File: config.mk
export PLATFORM = ihp-sg13g2
export DESIGN_NAME = walk_phase_scheduler
export DESIGN_NICKNAME = d
export VERILOG_FILES = /design/src/rtl/walk_phase_scheduler_pkg.sv /design/src/rtl/walk_phase_scheduler_phase_timer.sv /design/src/rtl/walk_phase_scheduler.sv
export SDC_FILE = /design/constraint.sdc
export NUM_CORES = 1
export LEC_CHECK = 0
export BUFFER_PORTS_ARGS = -buffer_cell sg13g2_buf_4
export CAP_MARGIN = 20
export CORE_AREA = 22 22 85 88
export DETAILED_ROUTE_END_ITERATION = 10
export DIE_AREA = 0 0 107 110
export PLACE_DENSITY = 0.5
export SETUP_SLACK_MARGIN = 0.2
export SYNTH_ARGS = -nofsm -noshare
export SYNTH_HDL_FRONTEND = slang
export SYNTH_HIERARCHICAL = 1
export SYNTH_SLANG_ARGS = --single-unit
File: constraint.sdc
create_clock -name clk -period 3.8 [get_ports clk]
set_input_delay 0.38 -clock clk [delete_from_list [all_inputs] [get_ports clk]]
set_output_delay 0.38 -clock clk [all_outputs]
set_load 0.02 [all_outputs]
File: src/rtl/walk_phase_scheduler_pkg.sv
// Shared light and phase encodings for the walk phase scheduler family.
// Also holds the helper used to size the phase timer.
package walk_phase_scheduler_pkg;

    typedef enum logic [2:0] {
        S_WGRN   = 3'd0,
        S_WYLW   = 3'd1,
        S_ALLRED = 3'd2,
        S_PGRN   = 3'd3,
        S_PYLW   = 3'd4,
        S_WALK   = 3'd5,
        S_FLASH  = 3'd6
    } state_t;

    localparam logic [2:0] GRN = 3'b100;
    localparam logic [2:0] YLW = 3'b010;
    localparam logic [2:0] RED = 3'b001;

    function automatic int unsigned max2(input int unsigned a, input int unsigned b);
        return (a > b) ? a : b;
    endfunction

endpackage

File: src/rtl/walk_phase_scheduler_phase_timer.sv
// Per-phase tick counter: clears on phase change, otherwise counts up and
// saturates; done flags that the count has reached the supplied limit.
module phase_timer #(
    parameter int unsigned WIDTH = 3
) (
    input  logic             clk,
    input  logic             rst,
    input  logic             clear,
    input  logic [WIDTH-1:0] limit,
    output logic             done
);

    logic [WIDTH-1:0] count;

    always_ff @(posedge clk or posedge rst) begin
        if (rst) begin
            count <= '0;
        end else if (clear) begin
            count <= '0;
        end else if (count != '1) begin
            count <= count + 1'b1;
        end
    end

    assign done = (count >= limit);

endmodule

File: src/rtl/walk_phase_scheduler.sv
// Washington/Prospect intersection controller with a protected pedestrian
// walk phase; one clock tick represents 5 s.
module walk_phase_scheduler
    import walk_phase_scheduler_pkg::*;
#(
    parameter int unsigned MIN_GRN_W    = 2,
    parameter int unsigned MIN_GRN_P    = 1,
    parameter int unsigned MAX_GRN_P    = 3,
    parameter int unsigned YLW_TICKS    = 1,
    parameter int unsigned ALLRED_TICKS = 1,
    parameter int unsigned WALK_TICKS   = 2,
    parameter int unsigned FLASH_TICKS  = 1
) (
    input  logic       clk,
    input  logic       rst,
    input  logic       car_present,
    input  logic       ped_button,
    output logic [2:0] light_wash,
    output logic [2:0] light_pros,
    output logic       walk,
    output logic       dont_walk_flash,
    output logic [2:0] phase
);

    localparam int unsigned MAX_PARAM = max2(max2(max2(MIN_GRN_W, MIN_GRN_P), max2(MAX_GRN_P, YLW_TICKS)),
                                             max2(max2(ALLRED_TICKS, WALK_TICKS), FLASH_TICKS));
    localparam int unsigned TW = $clog2(MAX_PARAM) + 1;

    localparam logic [TW-1:0] L_MINW  = TW'(MIN_GRN_W - 1);
    localparam logic [TW-1:0] L_MINP  = TW'(MIN_GRN_P - 1);
    localparam logic [TW-1:0] L_MAXP  = TW'(MAX_GRN_P - 1);
    localparam logic [TW-1:0] L_YLW   = TW'(YLW_TICKS - 1);
    localparam logic [TW-1:0] L_AR    = TW'(ALLRED_TICKS - 1);
    localparam logic [TW-1:0] L_WALK  = TW'(WALK_TICKS - 1);
    localparam logic [TW-1:0] L_FLASH = TW'(FLASH_TICKS - 1);

    state_t         state, state_next;
    state_t         target, target_next;
    logic           ped_pending, ped_next;
    logic           timer_clear, timer_done;
    logic [TW-1:0]  limit;

    phase_timer #(.WIDTH(TW)) u_timer (
        .clk   (clk),
        .rst   (rst),
        .clear (timer_clear),
        .limit (limit),
        .done  (timer_done)
    );

    always_ff @(posedge clk or posedge rst) begin
        if (rst) begin
            state       <= S_WGRN;
            target      <= S_PGRN;
            ped_pending <= 1'b0;
        end else begin
            state       <= state_next;
            target      <= target_next;
            ped_pending <= ped_next;
        end
    end

    always_comb begin
        state_next  = state;
        target_next = target;
        limit       = '0;
        case (state)
            S_WGRN: begin
                limit = L_MINW;
                if (timer_done && (car_present || ped_pending)) begin
                    state_next  = S_WYLW;
                    target_next = ped_pending ? S_WALK : S_PGRN;
                end
            end
            S_WYLW: begin
                limit = L_YLW;
                if (timer_done) state_next = S_ALLRED;
            end
            S_ALLRED: begin
                limit = L_AR;
                if (timer_done) state_next = target;
            end
            S_PGRN: begin
                // MIN <= MAX, so one limit picked by car_present covers both exit rules
                limit = car_present ? L_MAXP : L_MINP;
                if (timer_done) begin
                    state_next  = S_PYLW;
                    target_next = ped_pending ? S_WALK : S_WGRN;
                end
            end
            S_PYLW: begin
                limit = L_YLW;
                if (timer_done) state_next = S_ALLRED;
            end
            S_WALK: begin
                limit = L_WALK;
                if (timer_done) state_next = S_FLASH;
            end
            S_FLASH: begin
                limit = L_FLASH;
                if (timer_done) begin
                    state_next  = S_ALLRED;
                    target_next = S_WGRN;
                end
            end
            default: state_next = S_WGRN;
        endcase
    end

    assign timer_clear = (state_next != state);

    // Entering WALK clears the request even if the button is held on that edge
    always_comb begin
        ped_next = ped_pending;
        if (state_next == S_WALK && state != S_WALK) begin
            ped_next = 1'b0;
        end else if (state != S_WALK && ped_button) begin
            ped_next = 1'b1;
        end
    end

    always_comb begin
        light_wash      = RED;
        light_pros      = RED;
        walk            = 1'b0;
        dont_walk_flash = 1'b0;
        case (state)
            S_WGRN:  light_wash = GRN;
            S_WYLW:  light_wash = YLW;
            S_PGRN:  light_pros = GRN;
            S_PYLW:  light_pros = YLW;
            S_WALK:  walk = 1'b1;
            S_FLASH: dont_walk_flash = 1'b1;
            default: ;
        endcase
    end

    assign phase = state;

endmodule

# After elaboration in Yosys (flattened, before gate mapping)
# Index checks and enable logic that the tools add are counted.
# Widths: inputs -> output; s select.
# classes
n_addsub	1
magnitude_cmp	1
n_eq_ne	13
mux	22
n_reduce_logical	11
# ops
operator	n
$mux 3	12
$pmux 3 s5	1
$eq 3x3->1 const B	4
$pmux 3 s2	2
$pmux 3 s3	1
$eq 3x2->1 const B	2
$ne 2x2->1 const B	3
$ne 3x3->1 const B	2
$mux 1	4
$pmux 2 s2	1
$reduce_and 4->1	1
$reduce_bool 2->1	2
$add 3x1->3 const B	1
$eq 3x1->1 const B	1
$ge 3x2->1	1
$logic_and 1x1->1	3
$logic_not 3->1	1
$ne 3x3->1	1
$reduce_bool 3->1	1
$reduce_or 3->1	1
$mux 2	1
$reduce_or 2->1	1
$logic_or 1x1->1	1
# totals
register_bits	10
inputBits	4
out_inout_bits	11
elab_cells	52

# Logic depth before layout (Yosys ltp)
# Gate-level depths: netlist of run 1.
# logic_depth
word_depth	10
ltp_mapped	11
ltp_nobuf	10

# Hierarchy
# Netlist of run 1, hierarchy kept.
# modules_own_cells
module	instances	cells_each	area_each_um2	seq_area_each_um2
walk_phase_scheduler	1	74	965.2	342.9
phase_timer	1	18	281.2	147.0

# Least setup slack after synthesis of run 1
# Ideal clock, no wire load.
# synth_path
path_type	register -> register
startpoint	register state[1], in the netlist phase[1]
endpoint	register u_timer.count[0]
setup_ns	0.129
t_arrival_ns	1.468
t_required_ns	3.671
setup_slack_ns	2.203
path_stages_with_launch	12
n_path_buf	2
synth_period_minus_slack_ns	1.597
path_cell_list	dfrbpq_1 buf_8 buf_1 and2_1 and2_1 nand2b_1 a21oi_1 o21ai_1 nor2b_2 nand4_1 nand4_1 a21oi_1
# synth_between
elab_chain_len	9
word_cells_on_any_way	21
cone_classes	order compare: 1; eq/ne: 7; mux: 8; reduce/logical: 5
# synth_lines
element	line_no	rtl
from (decl)	walk_phase_scheduler.sv:37	state_t state, state_next;
from (signal assigned)	walk_phase_scheduler.sv:57	state <= state_next;
$eq 3x3->1 / $logic_not 3->1 (equally long branches)	walk_phase_scheduler.sv:67	case (state)
$reduce_or 2->1 (no line)	n/a	
$pmux 2 s2 (*)	walk_phase_scheduler.sv:67	
via limit[1]	walk_phase_scheduler.sv:41	logic [TW-1:0] limit;
$ge 3x2->1 (*)	walk_phase_scheduler_phase_timer.sv:25	assign done = (count >= limit);
via timer_done	walk_phase_scheduler.sv:40	logic timer_clear, timer_done;
$logic_and 1x1->1	walk_phase_scheduler.sv:70	if (timer_done && (car_present || ped_pending)) begin
$mux 3	walk_phase_scheduler.sv:70	
$pmux 3 s5 (*)	walk_phase_scheduler.sv:67	
$ne 3x3->1 (*)	walk_phase_scheduler.sv:110	assign timer_clear = (state_next != state);
via timer_clear	walk_phase_scheduler.sv:40	
$mux 3 / $reduce_bool 2->1 (equally long branches)	n/a	
to (signal assigned)	walk_phase_scheduler_phase_timer.sv:21	count <= count + 1'b1;
to (decl)	walk_phase_scheduler_phase_timer.sv:13	logic [WIDTH-1:0] count;
# The timed path passes the listed nets; every way through them passes the cells marked *.
# A chain may end at the register's enable or synchronous reset.

# Final worst setup path of run 1
# layout_path
startpoint	register state[0], in the netlist phase[0]
endpoint	register u_timer.count[1]
# The elaborated chain is that of the path after synthesis.

==> key figures, run 1 <==
Run status
  – Run status: complete, no violations

Pwr
  – Peak VDD IR: 4.21 mV
  – P_leak: 167 nW
  – Cell internal pwr: 0.331 mW
  – Combinational power share: 51.0%
  – Power share of the clock group: 7.4%
  – Switching share of power: 38.0%
  – Power density cells: 368 nW/um2
  – Reg power frac: 41.6%
  – Switching power: 0.203 mW

Worst setup path
  – Critical Path AT: 1.87 ns
  – CP Data Required Time: 3.84 ns
  – Crit path max fanout: 8
  – CP Class: flop to flop
  – CP startpoint kind: flop
  – Kind of end point of the critical path: flop
  – R2r setup slk: 1.96 ns

Yosys
  – Predominant post-synthesis flop cell: dfrbpq_1
  – Synth Area per Inst: 13.5 um2
  – Synthesized flop and latch total: 10
  – Register area share after synthesis: 39.3%
  – Yosys top cell area share: 39.3%
  – Top post-synthesis cells by area: dfrbpq_1 39%, a21oi_1 7.3%, o21ai_1 7.3%, nor2_1 4.1%, inv_1 3.9%
  – Count of cell types in the netlist: 25
  – Warnings, synthesis: 4
  – Post-synth top cells: 10 x a21oi_1, 10 x dfrbpq_1, 10 x o21ai_1
  – Syn Std Cell Area: 1250 um2
  – Mapped Cells: 92
  – Leading area contributor after synthesis: dfrbpq_1

Clock network
  – Post-cts gate resize count: 0
  – Hold-fix buffers, CTS: 0
  – CTS Buf Count: 3
  – CTS clock-pin slew for the worst setup and hold paths: 0.07 ns
  – # clock sinks: 10
  – Htree depth: 1
  – Post-CTS setup repair buffer count: 0
  – Clk buf depth: 2
  – Root Driver: buf_2
  – CTS tree: built
  – Clock latency on the worst-skew pair: 0.17 ns

STA
  – Fmax: 0.545 GHz
  – Layout Skew: 0.00950 ns
  – Worst slew margin: 90.4%
  – Slew Viols, Final: 0
  – Final Hold Vio Count: 0
  – Slew @ Worst Pin: 0.242 ns
  – Final period utilization: 48.3%
  – Fin Setup TNS: 0 ns
  – Minimum clock period: 1.84 ns
  – RSZ-0062 raised after global routing: false
  – Setup violations, final: 0
  – Max-fanout violation count: 0
  – Hold Slack: 0.319 ns

Die
  – Core area: 4040 um2
  – Die Y: 110 um
  – Num rows: 17
  – DIE AREA: 11800 um2
  – Tap cells: 0
  – Initial Util: 30.8%
  – Die Width: 107 um
  – # IOs: 15

Global routing
  – Largest net degree at the start of global routing: 9
  – GRT Total Usage: 3.30%
  – Total grt overflow: 0
  – Initial antenna violation count: 0
  – Vias in the first global route: 695
  – First-pass GRT wire length: 4180 um

Detailed routing
  – Drt initial violations: 49
  – Via density: 5.91
  – Drt drc: 0
  – DRT Wirelength: 2550 um
  – DRT antenna net count: 0
  – Routed WL per cell: 23.1 um
  – Vias post-DR: 650
  – DRT Pass-1 Iters: 4

Placed design
  – PortBufs: 14
  – Placer Congestion: 0.484
  – Hpwl dp: 2030 um

Flow run
  – Max_cap viols: 0

Layout
  – Filler cells: 273
  – Reg area: 490 um2
  – ANT cells: 0
  – Layout cell share with drive strength beyond 1: 19.1%
  – Syn-to-layout area delta: 16.3%
  – Area of the multi-input gates: 630 um2
  – Post-layout nets: 116

Worst hold path
  – Tightest Hold Check Type: flop to flop
[area by class of cell]
cell class | instances | area share [%]
Clock buffer | 3 | 1.88
Inverter | 10 | 3.88
Multi-Input combinational cell | 67 | 43.4
Sequential cell | 10 | 33.8
Tie cell | 2 | 1.00
Timing Repair Buffer | 18 | 16.0
[cells in the final DEF, fill, tap and decap left out, types with 2 or more instances in the layout]
cell and instances:
buf_4 14, o21ai_1 10, a21oi_1 10, dfrbpq_1 10, inv_1 9, nor2_1 7, nand2_1 6, and2_1 5
nand2b_1 5, nor2b_1 4, nand3_1 4, buf_1 4, a21o_1 3, buf_2 3, nor2b_2 2, nand3b_1 2
nand4_1 2, nor3_1 2, tielo 2
[cells by family (layout without fill, tap and decap cells)]
family | after synthesis | after routing | synth area share [%]
compound gates | 25 | 25 | 19.6
buf+inv | 14 | 31 | 9.61
simple gates | 42 | 42 | 30.9
flops | 10 | 10 | 39.3
other cells | 1 | 2 | 0.582
[worst max-delay path: stages (launching register included)]
cell      delay (ns)
dfrbpq_1        0.25
buf_1           0.19
nor2b_1         0.21
and2_1          0.15
and2_1          0.12
nand2b_1        0.06
a21oi_1         0.08
o21ai_1         0.14
nor2b_2         0.15
nand4_1         0.08
nand4_1         0.17
nor2_1          0.09
[per-layer routing]
layer   vias to the layer above  routed length [um]  track usage (%)
Metal2                      292                1250             7.76
Metal3                       12                1220             5.64
Metal5                        -                   0                0
Metal1                      346                   -                -
Metal4                        0                  69                0
[final timing paths]
| path | start | end | depth (start not counted) |
|---|---|---|---|
| worst min-delay path | target[0]$_DFFE_PP1P_ | target[0]$_DFFE_PP1P_ | 2 |
| worst max-delay path | phase[0]$_DFF_PP0_ | u_timer/count[1]$_DFFE_PP0P_ | 11 |
| min in group asynchronous | rst | u_timer/count[2]$_DFFE_PP0P_ | 2 |
| max in group asynchronous | rst | phase[1]$_DFF_PP0_ | 2 |
| worst min register to register | target[0]$_DFFE_PP1P_ | target[0]$_DFFE_PP1P_ | 2 |
| worst max register to register | phase[0]$_DFF_PP0_ | u_timer/count[1]$_DFFE_PP0P_ | 11 |
[state kept, by name (all words and copies together) (netlist names)]
| name | count |
|---|---|
| u_timer/count | 3 |
| ped_pending | 1 |
| phase | 3 |
| target | 3 |
[metrics by stage]
stage	total power, mW	util [%]	worst slack (ns)	cells	instance area (um2)
2_1_floorplan	0.413	-	2.20	93	1250
3_3_place_gp	0.500	35.2	1.99	107	1420
3_5_place_dp	0.497	35.2	1.98	107	1420
4_1_cts	0.538	35.9	1.94	110	1450
5_1_grt	0.577	35.9	1.74	110	1450
6_report	0.534	35.9	1.96	110	1450
[power by group through the flow]
stage,clock network [mW],logic (mW),registers (mW)
2_1_floorplan,0,0.190,0.223
3_3_place_gp,0,0.275,0.225
3_5_place_dp,0,0.272,0.225
4_1_cts,0.0411,0.275,0.222
5_1_grt,0.0458,0.305,0.226
6_report,0.0398,0.272,0.222
Note: power is estimated with default switching activity, not from simulation.
==> run 2: changes to the inputs <==
==> constraint.sdc (replaced) <==
create_clock -name clk -period 1.9 [get_ports clk]
set_input_delay 0.19 -clock clk [delete_from_list [all_inputs] [get_ports clk]]
set_output_delay 0.19 -clock clk [all_outputs]
set_load 0.02 [all_outputs]
==> run 2 against run 1 <==
  * First-iteration DRC count rose by 53%
  * Design area up 1.8%
  * Total power is 100% higher
  * Highest routed layer unchanged
==> key figures, run 2 (synthesis results as in run 1) <==
STA
  – Layout Skew: 0.00804 ns (was 0.00950 ns)
  – RSZ-0062 raised after global routing: false (unchanged)
  – Max-fanout violation count: 0 (unchanged)
  – Fmax: 0.629 GHz (was 0.545 GHz)
  – Minimum clock period: 1.59 ns (was 1.84 ns)
  – Slew Viols, Final: 0 (unchanged)
  – Final Hold Vio Count: 0 (unchanged)
  – Worst slew margin: 90.6% (was 90.4%)
  – Final period utilization: 83.7% (was 48.3%)
  – Setup violations, final: 0 (unchanged)
  – Slew @ Worst Pin: 0.235 ns (was 0.242 ns)
  – Hold Slack: 0.201 ns (was 0.319 ns)
  – Fin Setup TNS: 0 ns (unchanged)
  – Final worst slack: 0.310 ns (was 1.96 ns)

Global routing
  – Initial antenna violation count: 0 (unchanged)
  – Total grt overflow: 0 (unchanged)
  – First-pass GRT wire length: 4160 um (was 4180 um)
  – Vias in the first global route: 681 (was 695)
  – GRT Total Usage: 3.27% (was 3.30%)
  – Largest net degree at the start of global routing: 9 (unchanged)

Layout
  – Syn-to-layout area delta: 18.3% (was 16.3%)
  – Most common cell after layout, fill and taps aside: buf_4 (unchanged)
  – Layout cell share with drive strength beyond 1: 19.5% (was 19.1%)
  – Most frequent cells in the layout: 14 x buf_4, 10 x o21ai_1, 10 x a21oi_1, 10 x dfrbpq_1, 9 x inv_1 (unchanged)
  – Post-layout nets: 119 (was 116)
  – Reg area: 490 um2 (unchanged)
  – Final Core Density: 36.5% (was 35.9%)
  – Non-filler cells, final: 113 (was 110)
  – ANT cells: 0 (unchanged)
  – Area of the multi-input gates: 633 um2 (was 630 um2)
  – Design Area, Final: 1480 um2 (was 1450 um2)
  – Filler cells: 274 (was 273)

Detailed routing
  – Vias post-DR: 716 (was 650)
  – Via density: 6.34 (was 5.91)
  – DRT Wirelength: 2640 um (was 2550 um)
  – Routed WL per cell: 23.4 um (was 23.1 um)
  – Drt drc: 0 (unchanged)
  – Drt initial violations: 75 (was 49)
  – DRT Pass-1 Iters: 4 (unchanged)
  – DRT antenna net count: 0 (unchanged)

Worst setup path
  – Buffers & Inverters on Critical Path: 2 (was 1)
  – Kind of cell adding the most delay to the critical path: simple AND/OR/NAND/NOR gates (unchanged)
  – Crit path max fanout: 7 (was 8)
  – CP peak stage delay: 0.25 ns (about the same)
  – R2r endpoint: u_timer/count[2]$_DFFE_PP0P_ (was u_timer/count[1]$_DFFE_PP0P_)
  – CP Class: flop to flop (unchanged)
  – Critical Path AT: 1.62 ns (was 1.87 ns)
  – Crit-path slowest cell: dfrbpq_1 (unchanged)
  – CP Data Required Time: 1.93 ns (was 3.84 ns)
  – Kind of end point of the critical path: flop (unchanged)
  – Cell depth of the worst flop-to-flop path: 11 (unchanged)
  – Most common cell on crit path: and2_1
  – R2r setup slk: 0.31 ns (was 1.96 ns)
  – Worst R2R Start: phase[2]$_DFF_PP0_ (was phase[0]$_DFF_PP0_)
  – CP startpoint kind: flop (unchanged)
  – Crit path cell chain: nor2b_2, and2_1, and2_1, nand2b_1, a21oi_1, o21ai_1, buf_1, inv_2, a21o_1, nand4_1, nor2_1 (was buf_1, nor2b_1, and2_1, and2_1, nand2b_1, a21oi_1, o21ai_1, nor2b_2, nand4_1, nand4_1, nor2_1)

Pwr
  – Power density cells: 735 nW/um2 (was 368 nW/um2)
  – Peak VDD IR: 4.31 mV (was 4.21 mV)
  – Overall power: 1.08 mW (was 0.534 mW)
  – P_leak: 166 nW (was 167 nW)

Placed design
  – Hpwl dp: 2080 um (was 2030 um)
  – Post-Place Worst Slack: 0.319 ns (was 1.98 ns)
  – DP Cell Count: 108 (was 107)
  – PortBufs: 14 (unchanged)
  – Placement Cell Area: 1430 um2 (was 1420 um2)
  – Placer Congestion: 0.484 (about the same)

Clock network
  – Htree depth: 1 (unchanged)
  – Clk buf depth: 2 (unchanged)
  – # clock sinks: 10 (unchanged)
  – CTS clock-pin slew for the worst setup and hold paths: 0.07 ns (about the same)
  – Root Driver: buf_2 (unchanged)
  – CTS Buf Count: 3 (unchanged)
  – Clock latency on the worst-skew pair: 0.16 ns (was 0.17 ns)
  – CTS tree: built (unchanged)

Worst hold path
  – Hold path endpoint: ped_pending$_DFFE_PP0P_ (was target[0]$_DFFE_PP1P_)
  – Tightest Hold Check Type: primary input to flop (was flop to flop)
  – Critical hold path startpoint: ped_button (was target[0]$_DFFE_PP1P_)
  – Cells on Worst Hold Path: 3 (was 2)

Die
  – Die Y: 110 um (unchanged)
  – DIE AREA: 11800 um2 (unchanged)
  – Tap cells: 0 (unchanged)
  – Initial Util: 30.8% (unchanged)
  – Die Width: 107 um (unchanged)
  – Num rows: 17 (unchanged)
  – Core area: 4040 um2 (unchanged)
  – # IOs: 15 (unchanged)

Run status
  – Run status: complete, no violations (unchanged)

Flow run
  – Max_cap viols: 0 (unchanged)
[run 2: worst max-delay path by stage]
stage / startpoint / end / depth (start not counted)
after floorplan: phase[1]$_DFF_PP0_ / u_timer/count[0]$_DFFE_PP0P_ / 11
after global placement: phase[0]$_DFF_PP0_ / u_timer/count[0]$_DFFE_PP0P_ / 10
after detailed placement: phase[2]$_DFF_PP0_ / u_timer/count[2]$_DFFE_PP0P_ / 10
after CTS: phase[2]$_DFF_PP0_ / u_timer/count[2]$_DFFE_PP0P_ / 10
after global routing: phase[2]$_DFF_PP0_ / u_timer/count[2]$_DFFE_PP0P_ / 11
final: phase[2]$_DFF_PP0_ / u_timer/count[2]$_DFFE_PP0P_ / 11
[run 2: power breakdown]
| part | internal (mW) | switching [mW] |
|---|---|---|
| combinational | 0.250 | 0.315 |
| clock | 0.0315 | 0.0461 |
| sequential | 0.391 | 0.0501 |
[run 2: layout make-up]
cell class / count / share of cell area [%]
Tie cell: 2 / 0.984
Timing Repair Buffer: 21 / 17.2
Sequential cell: 10 / 33.2
Clock buffer: 3 / 1.85
Multi-Input combinational cell: 67 / 42.9
Inverter: 10 / 3.81
[run 2: timing repair]
action / 4_1_cts / 5_1_grt
setup endpoints to repair: 0 / 5
gates resized for setup: 0 / 1
hold buffers: 0 / 0
setup buffers: 0 / 2
[run 2: per-layer routing]
layer   vias to the layer above  wire, um  track usage, %
Metal4                        0       152               0
Metal2                      336      1260            8.21
Metal5                        -         0               0
Metal1                      357         -               -
Metal3                       23      1230            5.19
[run 2: tightest hold or removal path, stage by stage]
cell	delay (ns)
buf_4	0.06
a21oi_1	0.06
a21oi_1	0.03
